$ cat src/rtl/game_pkg.sv
// Shared state codes and field widths for the game sequencer.
package game_pkg;

    localparam int LIVES_W = 2;
    localparam int TIME_W  = 7;

    localparam logic [2:0] ST_IDLE   = 3'd0;
    localparam logic [2:0] ST_LAUNCH = 3'd1;
    localparam logic [2:0] ST_PLAY   = 3'd2;
    localparam logic [2:0] ST_DYING  = 3'd3;
    localparam logic [2:0] ST_OVER   = 3'd4;

    typedef enum logic [2:0] {
        S_IDLE   = ST_IDLE,
        S_LAUNCH = ST_LAUNCH,
        S_PLAY   = ST_PLAY,
        S_DYING  = ST_DYING,
        S_OVER   = ST_OVER
    } state_t;

endpackage

$ cat src/rtl/game_timer.sv
// Per-life countdown: frame_tick prescaler feeding a saturating seconds counter.
module game_timer
    import game_pkg::*;
#(
    parameter int TICKS_PER_SEC = 60,
    parameter int TIME_LIMIT    = 99
) (
    input  logic              clk,
    input  logic              rst,
    input  logic              load,
    input  logic [TIME_W-1:0] load_val,
    input  logic              enable,
    input  logic              frame_tick,
    output logic [TIME_W-1:0] time_left,
    output logic              zero
);

    localparam int PW = (TICKS_PER_SEC > 1) ? $clog2(TICKS_PER_SEC) : 1;
    localparam logic [PW-1:0] PRE_LAST = PW'(TICKS_PER_SEC - 1);

    logic [PW-1:0] prescaler;

    // Load restarts a full second; otherwise count frames and step seconds down to zero.
    always_ff @(posedge clk) begin
        if (rst) begin
            prescaler <= '0;
            time_left <= TIME_W'(TIME_LIMIT);
        end else if (load) begin
            prescaler <= '0;
            time_left <= load_val;
        end else if (enable && frame_tick) begin
            if (prescaler == PRE_LAST) begin
                prescaler <= '0;
                if (time_left != '0)
                    time_left <= time_left - TIME_W'(1);
            end else begin
                prescaler <= prescaler + PW'(1);
            end
        end
    end

    assign zero = (time_left == '0);

endmodule

$ cat src/rtl/game_ctrl.sv
// Game sequencer: start/respawn/time-out/win/game-over control for the character blocks.
module game_ctrl
    import game_pkg::*;
#(
    parameter int LIVES         = 3,
    parameter int TIME_LIMIT    = 99,
    parameter int TICKS_PER_SEC = 60,
    parameter int DIE_TICKS     = 90
) (
    input  logic               clk,
    input  logic               rst,
    input  logic               key_start,
    input  logic               frame_tick,
    input  logic               collide,
    input  logic               goal,
    output logic               kong_rst,
    output logic               start,
    output logic               over,
    output logic               win,
    output logic [LIVES_W-1:0] lives,
    output logic [TIME_W-1:0]  time_left,
    output logic [2:0]         game_state
);

    localparam int DW = (DIE_TICKS > 1) ? $clog2(DIE_TICKS) : 1;
    localparam logic [DW-1:0]      DIE_LAST   = DW'(DIE_TICKS - 1);
    localparam logic [LIVES_W-1:0] LIVES_INIT = LIVES_W'(LIVES);

    state_t             state, state_nxt;
    logic [LIVES_W-1:0] lives_nxt;
    logic               win_nxt;
    logic [DW-1:0]      die_cnt, die_nxt;
    logic               start_pend, start_pend_nxt;
    logic               key_prev;
    logic               rise;
    logic               timer_zero;
    logic               timer_load;
    logic               timer_en;

    assign rise = key_start & ~key_prev;

    game_timer #(
        .TICKS_PER_SEC (TICKS_PER_SEC),
        .TIME_LIMIT    (TIME_LIMIT)
    ) u_timer (
        .clk        (clk),
        .rst        (rst),
        .load       (timer_load),
        .load_val   (TIME_W'(TIME_LIMIT)),
        .enable     (timer_en),
        .frame_tick (frame_tick),
        .time_left  (time_left),
        .zero       (timer_zero)
    );

    // State and datapath registers; reset wins over any in-flight game.
    always_ff @(posedge clk) begin
        if (rst) begin
            state      <= S_IDLE;
            lives      <= LIVES_INIT;
            win        <= 1'b0;
            die_cnt    <= '0;
            start_pend <= 1'b0;
            key_prev   <= 1'b0;
        end else begin
            state      <= state_nxt;
            lives      <= lives_nxt;
            win        <= win_nxt;
            die_cnt    <= die_nxt;
            start_pend <= start_pend_nxt;
            key_prev   <= key_start;
        end
    end

    // Next-state, lives/win updates and control pulses.
    always_comb begin
        state_nxt      = state;
        lives_nxt      = lives;
        win_nxt        = win;
        die_nxt        = die_cnt;
        start_pend_nxt = 1'b0;
        timer_load     = 1'b0;
        timer_en       = 1'b0;
        kong_rst       = 1'b0;
        start          = 1'b0;
        over           = 1'b0;

        case (state)
            S_IDLE: begin
                if (rise) begin
                    state_nxt = S_LAUNCH;
                    lives_nxt = LIVES_INIT;
                    win_nxt   = 1'b0;
                end
            end
            S_LAUNCH: begin
                kong_rst       = 1'b1;
                timer_load     = 1'b1;
                die_nxt        = '0;
                start_pend_nxt = 1'b1;
                state_nxt      = S_PLAY;
            end
            S_PLAY: begin
                timer_en = 1'b1;
                start    = start_pend;
                // Collision outranks time-out, which outranks reaching the goal.
                if (collide || timer_zero) begin
                    if (lives == LIVES_W'(1)) begin
                        lives_nxt = '0;
                        win_nxt   = 1'b0;
                        state_nxt = S_OVER;
                    end else begin
                        lives_nxt = lives - LIVES_W'(1);
                        state_nxt = S_DYING;
                    end
                end else if (goal) begin
                    win_nxt   = 1'b1;
                    state_nxt = S_OVER;
                end
            end
            S_DYING: begin
                if (frame_tick) begin
                    if (die_cnt == DIE_LAST)
                        state_nxt = S_LAUNCH;
                    else
                        die_nxt = die_cnt + DW'(1);
                end
            end
            S_OVER: begin
                over = 1'b1;
                if (rise) begin
                    state_nxt = S_LAUNCH;
                    lives_nxt = LIVES_INIT;
                    win_nxt   = 1'b0;
                end
            end
            default: state_nxt = S_IDLE;
        endcase
    end

    assign game_state = state;

endmodule

$ cat config.mk
export PLATFORM = asap7
export DESIGN_NAME = game_ctrl
export DESIGN_NICKNAME = d
export VERILOG_FILES = /design/src/rtl/game_pkg.sv /design/src/rtl/game_timer.sv /design/src/rtl/game_ctrl.sv
export SDC_FILE = /design/constraint.sdc
export NUM_CORES = 1
export LEC_CHECK = 0
export BUFFER_PORTS_ARGS = -buffer_cell BUFx4_ASAP7_75t_R
export CORE_AREA = 1 1 7.8 7.3
export CORNER = WC
export DETAILED_ROUTE_END_ITERATION = 12
export DIE_AREA = 0 0 8.8 8.3
export PLACE_DENSITY_LB_ADDON = 0.15
export SKIP_LAST_GASP = 1
export SYNTH_ARGS = -nofsm -noshare
export SYNTH_HDL_FRONTEND = slang
export SYNTH_SLANG_ARGS = --single-unit
$ cat constraint.sdc
# times in ps, capacitances in fF
create_clock -name clk -period 480 [get_ports clk]
set_input_delay 72 -clock clk [delete_from_list [all_inputs] [get_ports clk]]
set_output_delay 72 -clock clk [all_outputs]
set_load 2 [all_outputs]
Word level (Yosys, flattened, before mapping). Index checks and enable logic that the tools add are counted.

Flip-flop bits (word level): 28. Bits in latches: 0. Bits in writable memories: 0. Memory bits (read-only): 0. Input bits: 6. Output and inout port bits: 16. Logic and storage cells: 66. Memories: 0.

$add $sub $neg: 4. Multipliers: 0. Divide/modulo/power cells: 0. Magnitude comparators: 0. Equality and inequality tests: 14. Shift operators: 0. Mux-type cells: 24. Bitwise gates (word level): 2. Reduce and logical (&&, ||, !) cells: 14.

Operators by type and width (count): $mux 3 (6); $mux 7 (2); $pmux 7 s2 (1); $pmux 3 s4 (1); $reduce_and 3->1 (3); $mux 1 (8); $ne 2x2->1 const B (4); $reduce_and 4->1 (2); $add 7x1->7 const B (1); $eq 7x7->1 const B (1); $logic_not 7->1 (1); $reduce_bool 7->1 (1); $sub 7x1->7 const B (1); $add 6x1->6 const B (1); $eq 3x2->1 const B (2); $eq 6x6->1 const B (1); $mux 2 (3); $mux 6 (1); $ne 3x3->1 const B (2); $pmux 2 s2 (1); $reduce_bool 2->1 (2); $reduce_or 2->1 (2); $eq 3x1->1 const B (1); $eq 3x3->1 const B (1); other kinds (9) (9).

Logic depth before layout (Yosys ltp). Gate-level depths: netlist (run 1).

Depth in word-level cells: 4. Depth in mapped cells: 7. Gate-level depth less buffers: 5.

Cells and area by module. From an unflattened synthesis (run 1), not the netlist that was laid out.

Cells, all modules: 226. Area, all modules: 27.440 um^2.

Modules (own cells, without submodules): game_timer (times used 1, cells an instance 111, area an instance 13.764 um^2, sequential area each 3.791 um^2); game_ctrl (times used 1, cells an instance 115, area an instance 13.676 um^2, sequential area each 4.374 um^2).

Worst setup path after synthesis (run 1). OpenSTA, ideal clock, no wires.

Kind: register to register. Start: reg state[2], in the netlist game_state[2]. End: reg die_cnt[6]. Library setup time: 28.2 ps. Arrival time: 387.7 ps. Required time: 451.8 ps. Setup slack: 64.1 ps. Stages on the path, launching flop included: 6. Path buffers: 0. Clock period less this slack: 415.9 ps. Path through: DFFHQNx1 -> INVx2 -> OR4x2 -> OR5x1 -> XOR2x2 -> AND2x2.

Cells in the longest elaborated chain, start to end: 3. Elaborated cells on any way between the ends: 7. Classes of those cells: 4 x eq/ne; 1 x mux; 2 x reduce/logical.

RTL lines: start, declared (line game_ctrl.sv:29) `state_t state, state_nxt;`; start signal, assigned (line game_ctrl.sv:66) `state <= state_nxt;`; $eq 3x2->1 or $eq 3x1->1 (tied branches) (line game_ctrl.sv:88) `case (state)`; $ne 2x2->1 (no source line) or $reduce_bool 2->1 (tied branches); $reduce_and 3->1 (no source line); end signal, assigned (line game_ctrl.sv:69) `die_cnt <= die_nxt;`; end, declared (line game_ctrl.sv:32) `logic [DW-1:0] die_cnt, die_nxt;`.

Parallel ways exist; a longest one is shown, timed or not. A chain may end at the register's enable or synchronous reset.

Final worst setup path (run 1).
Start: reg state[1], in the netlist game_state[1]. End: out kong_rst.

Cells in the longest elaborated chain, start to end: 2.

RTL lines: $eq 3x1->1 (line game_ctrl.sv:88); $mux 1 (line game_ctrl.sv:88); end, declared (line game_ctrl.sv:16) `output logic kong_rst,`.

No other way between the ends.

==> flow_summary.ini, run 1 <==
[setup_path]
cp.arrival_ps = 387
path_class = reg2out
startpoint_type = register
end_kind = primary output
rr_endpoint = u_timer.prescaler[5]
crit_required_ps = 408
regToRegSetupSlack_ps = 31
r2r_cells = 5
crit_fanout = 8
r2r-start = game_state[0]

[pwr]
powerDensity_nw_per_um2 = 5630
internal_power_uw = 92.6
ir_worst_vdd_v = 0.00203
p_total_uw = 144
swShare_pct = 35.3
pwr-share-clk_pct = 16.6
seqPwrFrac_pct = 47.7
p_comb_share_pct = 35.6
switchingPower_uw = 50.8
p_leak_nw = 341

[sta]
maxSlewHeadroom_pct = 50.5
worst_pin_slew_ps = 158
final_max_slew_viol_count = 0
layout_min_cycle_time_ps = 459
hold_viol = 0
tns_ps = 0
finalSetupViolations = 0
post-route-period-util_pct = 95.6
fin_worst_skew_ps = 8.15
rsz0062_at_grt = no
fin_hold_ws_ps = 21.4
fmax_ghz = 2.18

[synthesis]
synthCells = 180
yosysWarnings = 1
synth_compound_area_share_pct = 18.3
synth_most_common_cell = DFFHQNx1
synth_top_area_share_pct = 36.3
synth_comb_area_leader = simple AND/OR/NAND/NOR gates
synthTopCellsByCount = DFFHQNx1 (28), INVx1 (21), NAND2x1 (14)
synth-simple-area-share_pct = 33.5
yosysSeqAreaShare_pct = 36.3
netlist-cell-type-count = 35
synth-main-ff-cell = DFFHQNx1
synth_area_um2 = 22.5
async_flop_share_pct = 0
yosysTopAreaCell = DFFHQNx1
synth_area_leaders = DFFHQNx1 (36%), NAND2x1 (5.4%), AO21x1 (5.1%), OR3x1 (4.7%), AND2x2 (4.3%)
avgSynthCellArea_um2 = 0.125
synth_fa_ha_area_share_pct = 0
synth_seq_cells = 28
synth_xor_area_share_pct = 2.85
syn-num-nets = 186

[global_route]
track_usage_pct = 6.76
grt_max_degree = 16
grt_overflow = 0
first_global_vias = 1504
grt_first_pass_wirelength_um = 652

[cells_and_area]
fin_cells = 244
fill_cells = 244
ff_latch_area_um2 = 8.16
num-nets-final = 205
multi_input_area_um2 = 12.3
final_util_pct = 60.9
drive_above_1_share_pct = 31.8
area_growth_pct = 13.5
diodes = 0

[routing]
route.m3.wl_um = 185
wire_per_inst_um = 1.55
postRouteAntennaNets = 0
drc = 0
wl_m4_um = 23
vias = 1570
totalWireLength_um = 377
via_per_inst = 6.43
drt_iter0_drc = 51
wl_m2_um = 159
dr.pass1.iters = 3

[clocking]
cts_made_buffers = 3
cts_root_buffer = BUFx2
cts_resized = 0
cts_tree = built
cts.clk_slew.worst_paths_ps = 73
clkLatencyLatePin_ps = 76
cts_hold_buf = 0
cts.sinks = 28
cts_max_level = 1
cts_setup_buffers = 0
cts_buffer_depth = 2

[floorplanning]
die_area_um2 = 73.0
coreArea_um2 = 41.9
die_w_um = 8.80
die_h_um = 8.30
placementRows = 23
io_pins = 22
initial_utilization_pct = 53.7

[hold_path]
min_from = rst
hold_path_class = in2reg
hold_depth = 2
holdPathEnd = die_cnt[1]

[placed_design]
gp_congestion = 0.501
dp.cells = 240
io_buffers = 21
hpwlAfterDp_um = 293

[outcome]
status = finished, final reports clean

[flow_run]
drv_cap = 0
through the flow:
| step | setup WS [ps] | instance area, um^2 |
|---|---|---|
| after floorplan | 64.1 | 22.5 |
| after global placement | 51.0 | 25.2 |
| after detailed placement | 42.7 | 25.2 |
| after CTS | 19.3 | 25.5 |
| after global routing | 4.26 | 25.5 |
| final | 21.2 | 25.5 |
layer usage:
layer	global-route usage (%)	share of wire, %
M7	0	0
M6	0	0
M5	1.57	2.1
M4	1.81	6.1
M3	13.6	49
M2	15.8	42
area by class of cell:
class / count / share of cell area [%]
Clock buffer: 4 / 1.31
Inverter: 24 / 4.62
Multi-Input combinational cell: 120 / 48.2
Sequential cell: 28 / 32.0
Tap cell: 46 / 5.25
Timing Repair Buffer: 22 / 8.68
cell usage in the layout, fill, tap and decap left out, types with 5 or more instances in the layout:
master	netlist	final
NOR2x1	9	9
OA21x2	5	5
BUFx4	0	21
AO21x1	13	13
OR3x1	12	12
OA211x2	5	5
AND2x2	11	11
NAND2x1	14	14
OR4x1	6	6
INVx1	21	21
AND3x1	10	10
DFFHQNx1	28	28
OAI21x1	5	5
critical path: stages, from the launching register on:
cell      delay (ps)
DFFHQNx1         133
INVx2             44
OR3x1             72
INVx1             20
BUFx4             39
power by group through the flow:
stage / registers, mW / logic [mW] / clock network [mW]
after global placement: 0.0707 / 0.0508 / 0
after CTS: 0.0686 / 0.0513 / 0.0243
after detailed placement: 0.0709 / 0.0511 / 0
after global routing: 0.0692 / 0.0537 / 0.0258
after floorplan: 0.0663 / 0.0506 / 0
final: 0.0686 / 0.0512 / 0.0239
sequential cells by signal, indices dropped and copies added (netlist names):
signal / cells
die_cnt: 7
game_state: 3
key_prev: 1
lives: 2
start_pend: 1
u_timer.prescaler: 6
u_timer.time_left: 7
win: 1
cells by family after synthesis:
| group | after synthesis |
|---|---|
| DFF | 28 |
| and+or+nand+nor | 79 |
| AOI/OAI and AO/OA | 37 |
| xor gates and xnor gates | 4 |
| buffers and inverters | 32 |
how the worst max path moves through the flow:
stage,startpoint,end,cells after the start
after floorplan,game_state[2],die_cnt[6],5
after global placement,game_state[0],u_timer.prescaler[5],5
after detailed placement,game_state[0],u_timer.prescaler[5],5
after CTS,game_state[0],start,4
after global routing,game_state[1],kong_rst,4
final,game_state[1],kong_rst,4
Note: power is estimated with default switching activity, not from simulation.
==> run 2, diff against run 1 <==
- CORE_AREA: 1 1 7.8 7.3 -> 1 1 7.7 7.2
- CTS_BUF_LIST: default -> BUFx8_ASAP7_75t_R
- DIE_AREA: 0 0 8.8 8.3 -> 0 0 8.7 8.2
==> flow_summary.ini, run 2 (synthesized netlist as in run 1, its figures left out) <==
[sta]
post-route-period-util_pct = 93.8
rsz0062_at_grt = no
fin_worst_skew_ps = 3.00
final_max_slew_viol_count = 0
fmax_ghz = 2.22
hold_viol = 0
layout_min_cycle_time_ps = 450
maxSlewHeadroom_pct = 63.6
worst_pin_slew_ps = 116
finalSetupViolations = 0
tns_ps = 0

[pwr]
p_total_uw = 159
powerDensity_nw_per_um2 = 6150
ir_worst_vdd_v = 0.00205
p_leak_nw = 351

[cells_and_area]
drive_above_1_share_pct = 32.2
num-nets-final = 206
final_cell_mix = DFFHQNx1 (28), INVx1 (21), BUFx4 (21)
area_growth_pct = 15.2
diodes = 0
final_common_cell = DFFHQNx1
reg_top3 = die_cnt x7, u_timer.time_left x7, u_timer.prescaler x6

[floorplanning]
placementRows = 22
die_w_um = 8.70
initial_utilization_pct = 57.1
die_h_um = 8.20
die_area_um2 = 71.3
coreArea_um2 = 39.5
io_pins = 22

[clocking]
cts_hold_buf = 0
cts_buffer_depth = 2
cts.sinks = 28
cts_tree = built
cts_made_buffers = 3
clkLatencyLatePin_ps = 66
cts_setup_buffers = 0
cts_resized = 0
cts_root_buffer = BUFx8
cts_max_level = 1
cts.clk_slew.worst_paths_ps = 27

[setup_path]
crit_chain = BUFx2, OR3x1, INVx1, BUFx4
crit_fanout = 5
crit_buf_inv = 3
path_class = reg2out
cp.arrival_ps = 378
crit_path_top_delay_cell = DFFHQNx1
end_kind = primary output
startpoint_type = register
critPathMaxStageDelay_ps = 123
crit_required_ps = 408
cp_top_family = flip-flops

[flow_run]
drv_cap = 0

[global_route]
track_usage_pct = 6.66
first_global_vias = 1444
grt_first_pass_wirelength_um = 632
grt_max_degree = 16
grt_overflow = 0

[placed_design]
gp_congestion = 0.514
io_buffers = 21
hpwlAfterDp_um = 291

[routing]
postRouteAntennaNets = 0
wl_m4_um = 21
route.m3.wl_um = 173
wl_m2_um = 166
totalWireLength_um = 371
dr.pass1.iters = 3
drc = 0
drt_iter0_drc = 38
vias = 1534
via_per_inst = 6.31
wire_per_inst_um = 1.53

[hold_path]
hold_path_class = in2reg

[outcome]
status = finished, final reports clean
run 2: changes by cell type in the layout (fill, tap and decap cells not counted), sizes merged:
cell / before / now
BUF: 26 / 27
run 2: path summary, 6_finish.rpt:
check | to | slack (ps) | startpoint | cells after the start
worst max register to register | u_timer.time_left[0] | 63 | game_state[1] | 5
worst min-delay path | die_cnt[1] | 43 | rst | 2
worst max-delay path | kong_rst | 30 | game_state[0] | 4
worst min register to register | u_timer.time_left[6] | 86 | u_timer.time_left[6] | 1
run 2: cell type report:
| cell class | count | area (um^2) |
|---|---|---|
| clock buffers | 4 | 0.700 |
| multi-input cells | 120 | 12.3 |
| flip-flops and latches | 28 | 8.16 |
| well taps | 44 | 1.28 |
| repair buffers | 23 | 2.29 |
| fillers | 192 | 13.5 |
| inverters | 24 | 1.18 |
run 2: through the flow:
| step | utilization, % | worst slack [ps] | area, um^2 | hold WS (ps) | std cells |
|---|---|---|---|---|---|
| finish | 65.7 | 29.8 | 25.9 | 43.0 | 243 |
| global route | 65.7 | 19.4 | 25.9 | 42.9 | 243 |
| CTS | 65.7 | 28.4 | 25.9 | 42.2 | 243 |
| detailed placement | 63.9 | 65.1 | 25.2 | 86.1 | 239 |
| global placement | 63.9 | 67.1 | 25.2 | 83.4 | 239 |
| floorplan | - | 64.1 | 22.5 | 79.5 | 180 |
run 2: where the power goes:
part           internal (mW)  switching, mW
clock network         0.0222         0.0166
logic                 0.0238         0.0290
registers             0.0616        0.00602
run 2: layer usage:
metal  vias to the layer above  GRT usage, %  share of wire, %
M1                         655             -                 -
M2                         809          16.1                45
M3                          56          12.4                47
M4                          14          1.88               5.7
M5                           0          2.19               2.7
M6                           0             0                 0
M7                           -             0                 0
==> run 3, diff against run 2 <==
- ABC_AREA: default -> 1
- CORE_AREA: 1 1 7.7 7.2 -> 1 1 8.1 7.6
- CTS_BUF_LIST: BUFx8_ASAP7_75t_R -> BUFx16f_ASAP7_75t_R
- DIE_AREA: 0 0 8.7 8.2 -> 0 0 9.1 8.6
==> flow_summary.ini, run 3 <==
[clocking]
cts_hold_buf = 0
cts.clk_slew.worst_paths_ps = 17
cts_made_buffers = 3
cts_max_level = 1
cts.sinks = 28
cts_buffer_depth = 2
cts_resized = 0
cts_root_buffer = BUFx16f
clkLatencyLatePin_ps = 51
cts_tree = built
cts_setup_buffers = 0

[synthesis]
synth_seq_cells = 28
synth-main-ff-cell = DFFHQNx1
yosysTopAreaCell = DFFHQNx1
synthTopCellsByCount = NAND2x1 (34), DFFHQNx1 (28), INVx1 (27)
yosysSeqAreaShare_pct = 31.9
async_flop_share_pct = 0
synth_most_common_cell = NAND2x1
yosysWarnings = 1
syn-num-nets = 215
avgSynthCellArea_um2 = 0.122
netlist-cell-type-count = 28
synth_top_area_share_pct = 31.9
synthCells = 209
synth_area_leaders = DFFHQNx1 (32%), NAND2x1 (12%), NOR2x1 (7.9%), AOI21x1 (7.8%), OAI21x1 (6.8%)
synth_area_um2 = 25.6

[sta]
fmax_ghz = 2.35
hold_viol = 0
layout_min_cycle_time_ps = 425
finalWorstSetupSlack_ps = 54.9
tns_ps = 0
rsz0062_at_grt = no
fin_worst_skew_ps = 2.36
worst_pin_slew_ps = 110
post-route-period-util_pct = 88.6
maxSlewHeadroom_pct = 65.7
finalSetupViolations = 0
final_max_slew_viol_count = 0

[outcome]
status = finished, final reports clean

[cells_and_area]
drive_above_1_share_pct = 28.1
final_util_pct = 64.9
final_common_cell = NAND2x1
area_growth_pct = 16.4
num-nets-final = 239
reg_top3 = die_cnt x7, u_timer.time_left x7, u_timer.prescaler x6
final_cell_mix = NAND2x1 (34), DFFHQNx1 (28), INVx1 (27)
diodes = 0

[floorplanning]
io_pins = 22
die_w_um = 9.10
die_h_um = 8.60
coreArea_um2 = 45.8
placementRows = 24
die_area_um2 = 78.3
initial_utilization_pct = 55.8

[routing]
totalWireLength_um = 387
vias = 1653
postRouteAntennaNets = 0
via_per_inst = 5.92
drt_iter0_drc = 28
dr.pass1.iters = 2
wl_m2_um = 162
wire_per_inst_um = 1.39
drc = 0
route.m3.wl_um = 188
wl_m4_um = 22

[setup_path]
startpoint_type = register
end_kind = primary output
crit_fanout = 7
path_class = reg2out
cp.arrival_ps = 353
crit_required_ps = 408

[placed_design]
io_buffers = 21
hpwlAfterDp_um = 319
gp_congestion = 0.510
pre_cts_ws_ps = 80.3

[pwr]
p_leak_nw = 379
internal_power_uw = 128
seqPwrFrac_pct = 34.2
switchingPower_uw = 80.5
ir_worst_vdd_v = 0.00185
p_total_uw = 209
powerDensity_nw_per_um2 = 7030
pwr-share-clk_pct = 25.0
swShare_pct = 38.5
p_comb_share_pct = 40.8

[hold_path]
hold_path_class = in2reg

[global_route]
track_usage_pct = 6.52
grt_overflow = 0
first_global_vias = 1608
grt_first_pass_wirelength_um = 660
grt_max_degree = 15

[flow_run]
drv_cap = 0
==> run 3: cell families after synthesis <==
family	synth area share, %
AOI/OAI and AO/OA	16.7
xor gates and xnor gates	2.57
buffers and inverters	8.10
DFF	31.9
and+or+nand+nor	40.7
==> run 3: cell type report <==
class | instances | area (um^2)
fill | 238 | 16.1
inverter | 33 | 1.69
tap | 48 | 1.40
multi-input combinational | 145 | 15.3
sequential | 28 | 8.16
timing repair buffer | 22 | 2.22
clock buffer | 3 | 0.962
==> run 3: worst paths after layout <==
path	end	start	cells past startpoint	slack, ps
worst min-delay path	game_state[0]	rst	2	58
worst min register to register	lives[0]	lives[0]	1	88
worst max-delay path	start	game_state[1]	6	55
worst max register to register	die_cnt[1]	game_state[0]	8	77
==> run 3: power by group through the flow <==
| stage | sequential, mW | clock (mW) | combinational, mW |
|---|---|---|---|
| floorplan | 0.0725 | 0 | 0.0751 |
| global placement | 0.0730 | 0 | 0.0847 |
| detailed placement | 0.0731 | 0 | 0.0857 |
| CTS | 0.0716 | 0.0527 | 0.0859 |
| global route | 0.0719 | 0.0547 | 0.0895 |
| finish | 0.0717 | 0.0523 | 0.0853 |
==> run 3: metrics by stage <==
step | cells | cell area (um^2) | hold WS [ps]
6_report | 279 | 29.8 | 57.7
5_1_grt | 279 | 29.8 | 58.2
4_1_cts | 279 | 29.8 | 58.5
3_5_place_dp | 276 | 28.8 | 87.9
3_3_place_gp | 276 | 28.8 | 85.2
2_1_floorplan | 209 | 25.6 | 82.3
==> run 3: per-layer routing <==
| metal | track usage (%) | vias to the layer above | part of all wire [%] |
|---|---|---|---|
| M1 | - | 695 | - |
| M2 | 15.0 | 892 | 42 |
| M3 | 12.5 | 49 | 49 |
| M4 | 1.92 | 17 | 5.7 |
| M5 | 2.25 | 0 | 3.6 |
| M6 | 0 | 0 | 0 |
| M7 | 0 | - | 0 |
==> run 3: critical path, stage by stage, from the launching register on <==
cell and delay [ps]:
DFFHQNx1 102, INVx4 22, NAND2x2 28, NOR2x2 39, INVx2 41, NOR2x1 24
BUFx4 44
